**config.mk**
```make
export PLATFORM = asap7
export DESIGN_NAME = top_gpio
export DESIGN_NICKNAME = d
export VERILOG_FILES = /design/src/rtl/top_gpio_pkg.sv /design/src/rtl/gpio_dfilter.sv /design/src/rtl/top_gpio.sv
export SDC_FILE = /design/constraint.sdc
export NUM_CORES = 1
export LEC_CHECK = 0
export BUFFER_PORTS_ARGS = -buffer_cell BUFx2_ASAP7_75t_R
export CORE_UTILIZATION = 50
export CORNER = WC
export DETAILED_ROUTE_END_ITERATION = 8
export PLACE_DENSITY_LB_ADDON = 0.08
export SLEW_MARGIN = 30
export SYNTH_ARGS = -nofsm -noshare
export SYNTH_HDL_FRONTEND = slang
export SYNTH_SLANG_ARGS = --single-unit
export TNS_END_PERCENT = 50
```
**constraint.sdc**
```tcl
# times in ps, capacitances in fF
create_clock -name clk -period 490 [get_ports clk]
set_input_delay 0 -clock clk [delete_from_list [all_inputs] [get_ports clk]]
set_output_delay 0 -clock clk [all_outputs]
set_load 1 [all_outputs]
```
**src/rtl/top_gpio_pkg.sv**
```systemverilog
// ============================================================================
// Module   : top_gpio_pkg
// Brief    : Address map, widths and register-select decode for top_gpio.
// Revision : 1.0 - initial release
// ============================================================================
`default_nettype none

package top_gpio_pkg;

  localparam int unsigned c_in_w  = 13;
  localparam int unsigned c_out_w = 8;
  localparam int unsigned c_cnt_w = 8;

  localparam logic [13:0] c_addr_dfilt  = 14'h000;
  localparam logic [13:0] c_addr_refdiv = 14'h004;
  localparam logic [13:0] c_addr_in     = 14'h010;
  localparam logic [13:0] c_addr_out    = 14'h020;

  typedef enum logic [2:0] {
    SEL_NONE   = 3'd0,
    SEL_DFILT  = 3'd1,
    SEL_REFDIV = 3'd2,
    SEL_IN     = 3'd3,
    SEL_OUT    = 3'd4
  } reg_sel_e;

  // Decode operates on the word index; byte offset bits never reach here.
  function automatic reg_sel_e decode_word(input logic [11:0] word);
    reg_sel_e r;
    r = SEL_NONE;
    if (word == c_addr_dfilt[13:2])  r = SEL_DFILT;
    if (word == c_addr_refdiv[13:2]) r = SEL_REFDIV;
    if (word == c_addr_in[13:2])     r = SEL_IN;
    if (word == c_addr_out[13:2])    r = SEL_OUT;
    return r;
  endfunction

endpackage

`default_nettype wire

```
**src/rtl/gpio_dfilter.sv**
```systemverilog
// ============================================================================
// Module   : gpio_dfilter
// Brief    : One GPIO input bit: 2-flop synchronizer plus tick-driven
//            debounce filter (filter present only with GPIO_DFILTER_EN).
// Revision : 1.0 - initial release
// ============================================================================
`default_nettype none

module gpio_dfilter
  import top_gpio_pkg::*;
(
  input  logic               clk,
  input  logic               rst_n,
  input  logic               i_pin,
  input  logic               i_tick,
  input  logic [c_cnt_w-1:0] i_dfilt,
  output logic               o_in
);

  logic r_sync1;
  logic r_sync2;

`ifdef GPIO_DFILTER_EN
  logic               r_in;
  logic [c_cnt_w-1:0] r_cnt;
  logic [c_cnt_w:0]   w_cnt_inc;

  // One extra bit so the compare can never wrap.
  assign w_cnt_inc = {1'b0, r_cnt} + {{c_cnt_w{1'b0}}, 1'b1};

  always_ff @(posedge clk or negedge rst_n) begin
    if (!rst_n) begin
      r_sync1 <= 1'b0;
      r_sync2 <= 1'b0;
      r_in    <= 1'b0;
      r_cnt   <= '0;
    end else begin
      r_sync1 <= i_pin;
      r_sync2 <= r_sync1;
      if (i_tick) begin
        if (r_sync2 == r_in) begin
          r_cnt <= '0;
        end else if (w_cnt_inc >= {1'b0, i_dfilt}) begin
          r_in  <= r_sync2;
          r_cnt <= '0;
        end else begin
          r_cnt <= w_cnt_inc[c_cnt_w-1:0];
        end
      end
    end
  end

  assign o_in = r_in;
`else
  logic w_unused;

  always_ff @(posedge clk or negedge rst_n) begin
    if (!rst_n) begin
      r_sync1 <= 1'b0;
      r_sync2 <= 1'b0;
    end else begin
      r_sync1 <= i_pin;
      r_sync2 <= r_sync1;
    end
  end

  assign o_in     = r_sync2;
  assign w_unused = ^{i_tick, i_dfilt};
`endif

endmodule

`default_nettype wire

```
**src/rtl/top_gpio.sv**
```systemverilog
// ============================================================================
// Module   : top_gpio
// Brief    : GPIO block with register file, output port and filtered inputs;
//            input filter/prescaler enabled by macro GPIO_DFILTER_EN.
// Revision : 1.0 - initial release
// ============================================================================
`default_nettype none

module top_gpio
  import top_gpio_pkg::*;
(
  input  logic               clk,
  input  logic               rst_n,
  input  logic [c_in_w-1:0]  gpio_pin_in,
  output logic [c_out_w-1:0] gpio_pin_out,
  input  logic               sel,
  input  logic [13:0]        addr,
  input  logic [3:0]         we,
  input  logic [31:0]        wdata,
  output logic [31:0]        rdata
);

  logic [c_cnt_w-1:0] r_dfilt;
  logic [c_cnt_w-1:0] r_refdiv;
  logic [c_out_w-1:0] r_out;
  logic [c_in_w-1:0]  w_in;
  logic               w_tick;
  reg_sel_e           w_sel;
  logic               w_unused;

  assign w_sel    = decode_word(addr[13:2]);
  assign w_unused = ^{we[3:1], wdata[31:8], addr[1:0]};

  always_ff @(posedge clk or negedge rst_n) begin
    if (!rst_n) begin
      r_dfilt  <= '0;
      r_refdiv <= '0;
      r_out    <= '0;
    end else if (sel && we[0]) begin
      case (w_sel)
        SEL_DFILT:  r_dfilt  <= wdata[7:0];
        SEL_REFDIV: r_refdiv <= wdata[7:0];
        SEL_OUT:    r_out    <= wdata[7:0];
        default:    ;
      endcase
    end
  end

  always_comb begin
    rdata = 32'h0;
    if (sel) begin
      case (w_sel)
        SEL_DFILT:  rdata = {24'h0, r_dfilt};
        SEL_REFDIV: rdata = {24'h0, r_refdiv};
        SEL_IN:     rdata = {19'h0, w_in};
        SEL_OUT:    rdata = {24'h0, r_out};
        default:    rdata = 32'h0;
      endcase
    end
  end

  assign gpio_pin_out = r_out;

`ifdef GPIO_DFILTER_EN
  logic [c_cnt_w-1:0] r_pre;
  logic [c_cnt_w-1:0] r_div_act;

  // The divider in use is only refreshed at wrap so a period is never cut short.
  always_ff @(posedge clk or negedge rst_n) begin
    if (!rst_n) begin
      r_pre     <= '0;
      r_div_act <= '0;
    end else if (r_pre >= r_div_act) begin
      r_pre     <= '0;
      r_div_act <= r_refdiv;
    end else begin
      r_pre <= r_pre + 1'b1;
    end
  end

  assign w_tick = (r_pre >= r_div_act);
`else
  assign w_tick = 1'b0;
`endif

  generate
    for (genvar i = 0; i < c_in_w; i++) begin : g_dfilter
      gpio_dfilter u_dfilter (
        .clk     (clk),
        .rst_n   (rst_n),
        .i_pin   (gpio_pin_in[i]),
        .i_tick  (w_tick),
        .i_dfilt (r_dfilt),
        .o_in    (w_in[i])
      );
    end
  endgenerate

endmodule

`default_nettype wire

```
Word-level counts from Yosys, hierarchy flattened
Cells that the tools add are included.
- $add $sub $neg: 0
- $mul: 0
- div/mod/pow operators: 0
- $lt $le $gt $ge: 0
- equal/unequal tests: 7
- shifts and indexed selects: 0
- muxes and demuxes: 6
- bitwise logic cells: 0
- reductions and logical operators: 5
- operators by type and width (operator ; count):
    $pmux 13 s4 ; 1
    $mux 13 ; 1
    $eq 12x1->1 const B ; 1
    $eq 12x3->1 const B ; 1
    $eq 12x4->1 const B ; 1
    $logic_not 12->1 ; 1
    $eq 3x2->1 const B ; 2
    $mux 3 ; 2
    $reduce_and 2->1 ; 3
    $eq 3x1->1 const B ; 1
    $eq 3x3->1 const B ; 1
    $mux 2 ; 1
    $logic_and 1x1->1 ; 1
    $mux 1 ; 1
- register bits after elaboration: 50
- latch bits: 0
- bits in writable memories: 0
- bits in read-only memories: 0
- input bits: 66
- output and inout bits: 40
- logic and storage cells: 47
- memories: 0

Longest topological paths before layout
Gate-level depths: netlist of the first run.
- word-level depth: 8
- depth in mapped cells: 7
- depth with buffers taken out: 4

Hierarchy
A second synthesis of the first run with hierarchy kept.
- cells, all modules: 278
- area total of the unflattened synthesis: 38.185 um^2
- by module, submodules not included (module ; instances ; cells an instance ; area an instance (um^2)):
    top_gpio ; 1 ; 213 ; 25.865
    gpio_dfilter ; 13 ; 5 ; 0.948

Least setup slack after synthesis of the first run
OpenSTA, ideal clock, no wires.
- path kind: input port to flip-flop
- from: input port addr[3]
- to: register r_out[2], in the netlist gpio_pin_out[2]
- setup time: 34.0 ps
- arrival: 305.4 ps
- required time: 456.0 ps
- slack: 150.6 ps
- cell stages on the path: 6
- cell sequence: OR5x1 OR5x1 BUFx2 BUFx3 NAND2x1 OA21x2
- word-level cells in the longest chain between the ends: 7
- elaborated cells on any way between the ends: 10
- ends and longest elaborated chain (item ; line ; RTL):
    from (decl) ; top_gpio.sv:17 ; input logic [13:0] addr,
    $logic_not 12->1 ; top_gpio_pkg.sv:31 ; if (word == c_addr_dfilt[13:2]) r = SEL_DFILT;
    $mux 1 ; top_gpio_pkg.sv:31 ;
    $mux 2 ; top_gpio_pkg.sv:32 ; if (word == c_addr_refdiv[13:2]) r = SEL_REFDIV;
    $mux 3 ; top_gpio_pkg.sv:33 ; if (word == c_addr_in[13:2]) r = SEL_IN;
    $mux 3 * ; top_gpio_pkg.sv:34 ; if (word == c_addr_out[13:2]) r = SEL_OUT;
    $eq 3x3->1 * ; top_gpio.sv:40 ; case (w_sel)
    $reduce_and 2->1 (no source line) * ; -- ;
    to (signal assigned) ; top_gpio.sv:43 ; SEL_OUT: r_out <= wdata[7:0];
    to (decl) ; top_gpio.sv:25 ; logic [c_out_w-1:0] r_out;
Mark *: on every way between the ends. The rest lies on a longest branch, timed or not.
A chain may end at the register's enable or synchronous reset.

Worst setup path after layout of the first run
- from: input port addr[3]
- to: output port rdata[12]
- word-level cells in the longest chain between the ends: 8
- elaborated cells on any way between the ends: 14
- ends and longest elaborated chain (item ; line ; RTL):
    $logic_not 12->1 ; top_gpio_pkg.sv:31 ;
    $mux 1 ; top_gpio_pkg.sv:31 ;
    $mux 2 ; top_gpio_pkg.sv:32 ;
    $mux 3 ; top_gpio_pkg.sv:33 ;
    $mux 3 * ; top_gpio_pkg.sv:34 ;
    $eq 3x3->1, or another cell as far along ; top_gpio.sv:52 ; case (w_sel)
    $pmux 13 s4 * ; top_gpio.sv:52 ;
    $mux 13 * ; top_gpio.sv:51 ; if (sel) begin
    to (decl) ; top_gpio.sv:20 ; output logic [31:0] rdata
Marks and branches as above.

==> impl_results.md, run 1 <==
* Outcome: completed
* Fmax achieved at 2580 MHz
* Pin count of the biggest net entering global routing at 37
* Die width at roughly 10 µm
* Num rows at 30
* N_diodes at 0
* Critical setup path kind: in -> out
* Adder-cell share of the synthesized area at less than 1%
* Routed WL per cell at 1.50 µm
* Worst-skew pair later-pin latency at 85 ps
* Yosys warnings at 1
* Clk sink count at 50
* CP required at between 400 and 500 ps
* CP peak stage delay at 138 ps
* Setup Fix Bufs, Post-CTS at 0
* RePlAce Congestion at roughly 0.54
* Reg-to-reg slack, setup at 262 ps
* CP Cell Sequence: BUFx2, OR5x1, OR2x2, OR5x1, NOR2x2, BUFx2
* Leading cell type in the layout, fill and taps excluded: BUFx2
* Syn Area/Cell at ~0.16 µm²
* Slew @ Worst Pin at 175 ps
* Leak Pwr at 500 nW
* Pwr Total at 0.000145 W
* Port Buf Inserts at 57
* Data arrival time of the critical path at 387 ps
* Final-stage net count at 483
* Netlist area before placement at 35.4 µm²
* Final Non-Filler Cells at 477
* WP depth at 6
* # IOs at about 110
* Placed insts at 380
* M3 wire length at between 300 and 400 µm
* CP max stage cell: OR5x1
* Most frequent cells in the layout: 154 x BUFx2, 50 x DFFASRHQNx1, 50 x TIEHIx1, 25 x INVx1, 25 x NAND2x1
* Die height at about 10 µm
* DRT Pass-1 Iters at 2
* H-tree levels at 2
* Detailed Route WL at between 700 and 800 µm
* Simple-Gate Fraction of Synth Area at 19.8%
* Crit start category: primary input
* Worst vdd ir at 1.31 mV
* CP Launch Point: addr[3]
* Drt drc at 0
* Uppermost routed layer: M5
* Clk slew on worst S/H paths at 71 ps
* CP Capture Point: rdata[12]
* TritonCTS clock tree: built
* Number of synthesized register bits at 50
* TritonCTS Buffers at 5
* Tightest Hold Check Type: in -> reg
* Final period util at 79.0%
* Crit path buf inv count at 2
* XOR/XNOR Fraction of Synth Area at 0%
* Hold Crit Depth at 5
* Register-to-Register Path Depth at 3
* Register area share after synthesis at 53.5%
* M2 WL at 238 µm
* CP Capture Type: output port
* Min Tclk post-route at 387 ps
* Slew Viols, Final at 0
* Largest family of logic cells by synthesized area: simple AND/OR/NAND/NOR gates
* Post-DRT Antenna Nets at 0
* Cell variety after synth at 20
* Fin. Hold Viols at 0
* Vias per std cell at roughly 5.5
* Layout cell share with drive strength beyond 1 at between 50% and 60%
* Initial Utilization at 52.2%
* Post-synthesis compound-gate area fraction at between 10 and 15%
* CTS max path bufs at 2
* Core Util, Final at between 70% and 80%
* Root Buffer: BUFx2
* Via count at 2643
* Synthesis-to-finish area growth at 38.1%
* Final HPWL DP at 462 µm
* Global-route wire length before repair at 1190 µm
* Global route overflow at 0
* Vias in the first global route at 2616
* Crit Reg-Reg Startpoint: gpio_pin_out[7]
* Slew HR at about 45%
* Setup TNS at 0 ps
* Unrepaired setup endpoints after global routing: no
* Maxcap violations at 0
* GR Util All Layers at 8.55%
* Mapped Cells at 224
* M4 WL at 60 µm
* Initial drt markers at 21
* Die ar. at 108 µm²
* Worst-path fanout max at 9
* Final setup violating endpoints at 0
* Worst R2R End: gpio_pin_out[7]
* Skew final at 7.51 ps
* Largest delay contributor family on the critical path: simple AND/OR/NAND/NOR gates
* Pwr/cell area at slightly below 3000 mW/mm²
* Core Box Area at 67.8 µm²
* Min-delay src: gpio_pin_in[10]
==> layout make-up <==
cell class	count	area (µm²)
clock buffers	5	0.365
multi-input cells	114	12.4
tie cells	69	3.02
clock inverters	2	0.175
inverters	25	1.09
fillers	394	18.9
well taps	60	1.75
repair buffers	152	11.1
flip-flops and latches	50	19.0
==> tightest hold or removal path, cell delays in order <==
cell,delay [ps]
BUFx2,23
BUFx2,26
BUFx2,27
BUFx2,26
BUFx2,26
==> logic make-up (layout without fill, tap and decap cells) <==
logic type      after synthesis  after routing
simple gates                 73             73
buf+inv                      58            184
flops                        50             50
compound gates               40             40
other cells                   2             69
fa+ha+maj                     1              1
==> worst min-delay path by stage <==
stage / to
6_report: g_dfilter[10].u_dfilter.r_sync1
4_1_cts: g_dfilter[2].u_dfilter.r_sync1
5_1_grt: g_dfilter[1].u_dfilter.r_sync1
3_3_place_gp: g_dfilter[2].u_dfilter.r_sync1
2_1_floorplan: g_dfilter[0].u_dfilter.o_in
3_5_place_dp: g_dfilter[12].u_dfilter.r_sync1
==> cells in the mapped netlist, drive strengths merged <==
cell type   n  area (µm²)
AO31        8        1.87
AOI21       8       0.933
BUF        33        2.87
DFFASRHQN  50        19.0
INV        25        1.09
MAJ         1       0.131
NAND2      25        2.19
NOR2        5       0.729
OA21       24        2.45
OR2        11       0.962
OR3        16        1.40
OR4        11        1.15
OR5         5       0.583
TIEHI       1      0.0437
TIELO       1      0.0437
==> per-layer routing <==
layer	up-vias	track usage, %
M1	1029	-
M2	1401	17.0
M3	160	17.6
M4	53	2.81
M5	0	4.65
M6	0	0
M7	-	0
==> flip-flops by register name (all words and copies together), names as in the netlist <==
signal,count
r_dfilt,8
g_dfilter.u_dfilter.r_sync1,13
g_dfilter.u_dfilter.o_in,13
r_refdiv,8
gpio_pin_out,8
==> where the power goes <==
part	leakage, nW	switching (W)	internal (W)
Combinational	353	0.0000120	0.0000117
Clock	7.54	0.0000299	0.0000102
Sequential	139	0.00000108	0.0000799
Total	500	0.0000429	0.000102
==> what timing repair did <==
| item | 4_1_cts | 5_1_grt |
|---|---|---|
| endpoints found under the hold margin | 73 | 1 |
| endpoints found under the setup margin | 0 | 0 |
| gates resized for setup | 0 | 0 |
| hold buffers | 89 | 1 |
==> stage by stage <==
stage,hold WS [ps],cell area [µm²],worst slack [ps]
2_1_floorplan,-28.2,38.3,151
4_1_cts,2.58,48.8,101
3_5_place_dp,6.90,41.8,101
6_report,5.36,48.9,103
5_1_grt,0.574,48.9,93.5
3_3_place_gp,6.69,41.7,105
(Power assumes the default switching activity.)
==> inputs of run 2 (changes only) <==
==> constraint.sdc (replaced) <==
# times in ps, capacitances in fF
create_clock -name clk -period 360 [get_ports clk]
set_input_delay 0 -clock clk [delete_from_list [all_inputs] [get_ports clk]]
set_output_delay 0 -clock clk [all_outputs]
set_load 1 [all_outputs]
==> run 2 against run 1 <==
  * Largest power group unchanged
  * Hold slack got worse by 2.2 ps
  * Critical path depth rose by 1
  * Highest routed layer unchanged
  * Wire length down 2.4%
  * Clock skew down 0.65 ps
  * Worst setup slack worse by 88 ps
==> impl_results.md, run 2 (synthesis results as in run 1) <==
* Setup TNS at 0 ps (unchanged)
* Slew Viols, Final at 0 (unchanged)
* Multi-input gate area at 12.4 µm² (unchanged)
* Filler instances at 367 (was 394)
* Unrepaired setup endpoints after global routing: no (unchanged)
* Routed WL per cell at 1.46 µm (was 1.50 µm)
* M3 wire length at 357 µm (was 359 µm)
* RePlAce Congestion at 0.541 (was 0.539)
* Final HPWL DP at 458 µm (was 462 µm)
* Critical setup path kind: in -> out (unchanged)
* Maxcap violations at 0 (unchanged)
* Port Buf Inserts at 57 (unchanged)
* CTS max path bufs at 2 (unchanged)
* Die ar. at 108 µm² (unchanged)
* Pwr Total at 0.000198 W (was 0.000145 W)
* Leading cell type in the layout, fill and taps excluded: BUFx2 (unchanged)
* N_diodes at 0 (unchanged)
* Die width at 10.4 µm (unchanged)
* Vias in the first global route at 2572 (was 2616)
* Initial drt markers at 25 (was 21)
* Drt drc at 0 (unchanged)
* Via count at 2636 (was 2643)
* M2 WL at 233 µm (was 238 µm)
* M4 WL at 63 µm (was 60 µm)
* Most frequent cells in the layout: 155 x BUFx2, 50 x DFFASRHQNx1, 50 x TIEHIx1, 25 x INVx1, 25 x NAND2x1 (was 154 x BUFx2, 50 x DFFASRHQNx1, 50 x TIEHIx1, 25 x INVx1, 25 x NAND2x1)
* GR Util All Layers at 7.93% (was 8.55%)
* Outcome: completed (unchanged)
* Final Non-Filler Cells at 481 (was 477)
* Post-CTS resize count at 0 (unchanged)
* Clk slew on worst S/H paths at 70 ps (was 71 ps)
* Global-route wire length before repair at 1120 µm (was 1190 µm)
* Worst-path fanout max at 5 (was 9)
* Worst vdd ir at 1.48 mV (was 1.31 mV)
* Fin. Hold Viols at 0 (unchanged)
* CP Capture Type: output port (unchanged)
* Min Tclk post-route at 345 ps
* Pin count of the biggest net entering global routing at 31 (was 37)
* Sequential Area at 19.0 µm² (unchanged)
* Slew HR at 58.0% (was 45.2%)
* Crit start category: primary input (unchanged)
* Detailed Route WL at 700 µm (was 717 µm)
* Final period util at 95.9%
* Final-stage net count at 486 (was 483)
* Synthesis-to-finish area growth at 39.7% (was 38.1%)
* Placed insts at 383 (was 380)
* Die height at 10.4 µm (unchanged)
* Clk sink count at 50 (unchanged)
* Core Box Area at 67.8 µm² (unchanged)
* Skew final at 6.86 ps (was 7.51 ps)
* Post-DRT Antenna Nets at 0 (unchanged)
* Global route overflow at 0 (unchanged)
* TritonCTS Buffers at 5 (unchanged)
* Pwr/cell area at 4010 mW/mm² (was 2970 mW/mm²)
* DRT Pass-1 Iters at 4 (was 2)
* Layout cell share with drive strength beyond 1 at 50.8% (was 50.4%)
* Initial Utilization at 52.2% (unchanged)
* Data arrival time of the critical path at 345 ps (was 387 ps)
* TritonCTS clock tree: built (unchanged)
* H-tree levels at 2 (unchanged)
* Fmax achieved at between 2000 and 3000 MHz
* CP required at 360 ps (was 490 ps)
* # IOs at 106 (unchanged)
* Root Buffer: BUFx2 (unchanged)
* Slew @ Worst Pin at 134 ps (was 175 ps)
* Leak Pwr at 518 nW (was 500 nW)
* Num rows at 30 (unchanged)
* Final setup violating endpoints at 0 (unchanged)
* Vias per std cell at 5.48 (was 5.54)
* Tightest Hold Check Type: in -> async (was in -> reg)
* Worst-skew pair later-pin latency at 84 ps (was 85 ps)
-- run 2: repair_timing --
| item | in CTS | in global routing |
|---|---|---|
| setup buffers | 0 | 1 |
| endpoints found under the hold margin | 57 | 1 |
| endpoints found under the setup margin | 0 | 5 |
| hold buffers | 88 | 1 |
-- run 2: routing by layer --
metal | track usage, % | up-vias | share of wire (%)
M4 | 2.88 | 49 | 9.0
M3 | 16.9 | 154 | 51
M2 | 15.3 | 1397 | 33
M1 | - | 1036 | -
M5 | 3.77 | 0 | 6.6
M7 | 0 | - | 0
M6 | 0 | 0 | 0
-- run 2: metrics by stage --
stage                     instance area [µm²]  setup slack (ps)  util [%]  hold WS (ps)
final                                    49.5              14.8      72.9          3.18
after global routing                     49.5              7.76      72.9         0.792
after CTS                                49.3              6.66      72.7          3.02
after detailed placement                 42.3              7.21      62.4          6.90
after global placement                   42.3              5.60      62.4          6.68
after floorplan                          38.3              20.6         -         -28.2
-- run 2: worst paths after layout --
path | startpoint | endpoint | slack [ps] | cells past startpoint
max | addr[10] | rdata[8] | 15 | 7
min | rst_n | g_dfilter[1].u_dfilter.r_sync1 | 3 | 5
max reg2reg | gpio_pin_out[7] | gpio_pin_out[7] | 135 | 3
min reg2reg | g_dfilter[4].u_dfilter.r_sync1 | g_dfilter[4].u_dfilter.o_in | 57 | 1
max in group asynchronous | rst_n | r_dfilt[5] | 297 | 5
min in group clk | gpio_pin_in[9] | g_dfilter[9].u_dfilter.r_sync1 | 4 | 5
-- run 2: critical path: stages --
cell    delay [ps]
BUFx2           23
OR5x1           87
OR4x1           68
OR5x1           81
BUFx6f          40
NOR2x2          15
BUFx2           28
-- run 2: area by class of cell --
class                      count  share of cell area [%]
sequential                    50                    38.3
multi-input combinational    114                    25.1
timing repair buffer         155                    23.6
tie                           69                    6.10
tap                           60                    3.54
inverter                      25                    2.21
clock buffer                   6                   0.884
clock inverter                 2                   0.324
-- run 2: power breakdown --
group	leakage, nW	internal [W]	total (W)	switching [W]
Sequential	139	0.000109	0.000110	0.00000146
Combinational	370	0.0000159	0.0000324	0.0000161
Clock	8.13	0.0000156	0.0000556	0.0000401
Total	518	0.000140	0.000198	0.0000576
==> inputs of run 3 (changes only) <==
==> constraint.sdc (replaced) <==
# times in ps, capacitances in fF
create_clock -name clk -period 360 [get_ports clk]
set_input_delay 18 -clock clk [delete_from_list [all_inputs] [get_ports clk]]
set_output_delay 18 -clock clk [all_outputs]
set_load 1 [all_outputs]
==> run 3 against run 2 <==
  * The flow now finishes with violations (negative setup slack)
  * Via count about the same
  * First-iteration DRC count grew 20%
  * Register-to-register slack improved by 22 ps
  * Clock skew increased by 0.37 ps
  * Combinational power hardly changed
  * Critical path type unchanged
==> impl_results.md, run 3 (synthesis results as in run 1) <==
* Sequential Area at 19.0 µm² (unchanged)
* CP Cell Sequence: BUFx6f, OR5x1, BUFx3, OR4x2, OR2x2, AOI21x1, BUFx3 (was BUFx2, OR5x1, OR4x1, OR5x1, BUFx6f, NOR2x2, BUFx2)
* CP required at 342 ps (was 360 ps)
* Leak Pwr at 534 nW (was 518 nW)
* Drt drc at 0 (unchanged)
* H-tree levels at 2 (unchanged)
* Detailed Route WL at 703 µm (was 700 µm)
* Die ar. at 108 µm² (unchanged)
* Die width at 10.4 µm (unchanged)
* Sw Ratio at 29.2% (was 29.0%)
* CP Capture Type: output port (unchanged)
* Port Buf Inserts at 57 (unchanged)
* Multi-input gate area at 12.4 µm² (unchanged)
* Synthesis-to-finish area growth at 39.8% (was 39.7%)
* Clock network power share at 27.2% (was 28.0%)
* CP Launch Point: addr[10] (unchanged)
* GR Util All Layers at 8.17% (was 7.93%)
* Slew Viols, Final at 0 (unchanged)
* CTS max path bufs at 2 (unchanged)
* Crit Reg-Reg Startpoint: gpio_pin_out[2] (was gpio_pin_out[7])
* Initial Utilization at 52.2% (unchanged)
* CP peak stage delay at 92 ps (was 87 ps)
* Internal power at 0.000139 W (was 0.000140 W)
* Largest delay contributor family on the critical path: simple AND/OR/NAND/NOR gates (unchanged)
* Clk slew on worst S/H paths at 69 ps (was 70 ps)
* DRT Pass-1 Iters at 4 (unchanged)
* Post-DRT Antenna Nets at 0 (unchanged)
* Fmax achieved at 2720 MHz (was 2900 MHz)
* Worst vdd ir at 1.93 mV (was 1.48 mV)
* Comb power frac at 16.6% (was 16.3%)
* Data arrival time of the critical path at 350 ps (was 345 ps)
* Fin. Hold Viols at 0 (unchanged)
* Setup TNS at -54.3 ps (was 0 ps)
* Min Tclk post-route at 368 ps (was 345 ps)
* CP max stage cell: OR4x2 (was OR5x1)
* Clk sink count at 50 (unchanged)
* Vias in the first global route at 2563 (was 2572)
* Violated checks: negative setup slack
* Layout cell share with drive strength beyond 1 at 50.1% (was 50.8%)
* TritonCTS Buffers at 5 (unchanged)
* TritonCTS clock tree: built (unchanged)
* Via count at 2635 (was 2636)
* Final-stage net count at 481 (was 486)
* Maxcap violations at 0 (unchanged)
* Slew @ Worst Pin at 158 ps (was 134 ps)
* Routed WL per cell at 1.48 µm (was 1.46 µm)
* Vias per std cell at 5.55 (was 5.48)
* Worst-skew pair later-pin latency at 84 ps (about the same)
* RePlAce Congestion at 0.538 (was 0.541)
* Die height at 10.4 µm (unchanged)
* # IOs at 106 (unchanged)
* Tightest Hold Check Type: in -> reg (was in -> async)
* Crit path buf inv count at 3 (unchanged)
* Global route overflow at 0 (unchanged)
* Skew final at 7.23 ps (was 6.86 ps)
* Unrepaired setup endpoints after global routing: yes (was no)
* N_diodes at 0 (unchanged)
* Worst-path fanout max at 8 (was 5)
* Register share of total power at 56.2% (was 55.7%)
* Final period util at 102% (was 95.9%)
* Final HPWL DP at 477 µm (was 458 µm)
* Critical setup path kind: in -> out (unchanged)
* Pin count of the biggest net entering global routing at 28 (was 31)
* Pwr/cell area at 3970 mW/mm² (was 4010 mW/mm²)
* Root Buffer: BUFx2 (unchanged)
* Pwr Total at 0.000197 W (was 0.000198 W)
* Global-route wire length before repair at 1140 µm (was 1120 µm)
* Outcome: finished with violations (was completed)
* Final worst slack at -8.18 ps (was 14.8 ps)
* Sw Pwr at 0.0000574 W (was 0.0000576 W)
* Core Box Area at 67.8 µm² (unchanged)
* Final setup violating endpoints at 13 (was 0)
* Leading cell type in the layout, fill and taps excluded: BUFx2 (unchanged)
* Most frequent cells in the layout: 130 x BUFx2, 50 x DFFASRHQNx1, 50 x TIEHIx1, 25 x INVx1, 25 x NAND2x1 (was 155 x BUFx2, 50 x DFFASRHQNx1, 50 x TIEHIx1, 25 x INVx1, 25 x NAND2x1)
* Filler instances at 352 (was 367)
* Num rows at 30 (unchanged)
* Initial drt markers at 30 (was 25)
* Min-delay src: wdata[3]
* Most frequent CP cell: BUFx3
* Slew HR at 50.6% (was 58.0%)
* Crit start category: primary input (unchanged)
-- run 3: through the flow --
stage          hold slack (ps)  setup slack [ps]  cells  util, %  cell area (µm²)
2_1_floorplan            -10.2              2.12    291        -             38.3
3_3_place_gp              24.7             -17.6    395     63.7             43.2
3_5_place_dp              24.9             -15.2    395     63.7             43.2
4_1_cts                   7.37             -9.81    474     72.8             49.3
5_1_grt                   1.71             -15.7    475     73.0             49.5
6_report                  9.14             -8.18    475     73.0             49.5
-- run 3: layout make-up --
cell class | count | area share, %
timing repair buffer | 150 | 23.7
tie | 69 | 6.10
sequential | 50 | 38.3
tap | 60 | 3.54
clock buffer | 5 | 0.737
inverter | 25 | 2.21
multi-input combinational | 114 | 25.0
clock inverter | 2 | 0.354
-- run 3: routing by layer --
| metal | GRT usage, % | wire length (µm) | up-vias |
|---|---|---|---|
| M1 | - | - | 1025 |
| M2 | 16.6 | 242 | 1420 |
| M3 | 16.2 | 338 | 142 |
| M4 | 3.10 | 67 | 48 |
| M5 | 4.38 | 55 | 0 |
| M6 | 0 | 0 | 0 |
| M7 | 0 | 0 | - |
-- run 3: worst paths after layout --
| kind | to | slack (ps) | depth (start not counted) |
|---|---|---|---|
| min in group asynchronous | g_dfilter[7].u_dfilter.r_sync1 | 20 | 5 |
| worst max-delay path | rdata[3] | -8 | 7 |
| worst max register to register | gpio_pin_out[2] | 156 | 2 |
| worst min register to register | g_dfilter[1].u_dfilter.o_in | 56 | 1 |
| worst min-delay path | r_refdiv[3] | 9 | 4 |
| max in group asynchronous | r_dfilt[4] | 269 | 5 |
-- run 3: power groups by stage --
stage               combinational, W  clock (W)  sequential, W
detailed placement         0.0000212          0       0.000114
finish                     0.0000326  0.0000536       0.000110
CTS                        0.0000317  0.0000543       0.000110
global route               0.0000345  0.0000576       0.000111
floorplan                  0.0000141          0       0.000114
global placement           0.0000209          0       0.000114
-- run 3: worst reg2reg max path: stages, from the launching register on --
cell         delay, ps
DFFASRHQNx1        121
NAND2x1             31
OA21x2              35
-- run 3: timing repair --
action,4_1_cts,5_1_grt
gates resized for setup,20,3
hold endpoints to repair,60,0
endpoints found under the setup margin,13,13
pin swaps,15,5
setup buffers,0,1
hold buffers,72,0
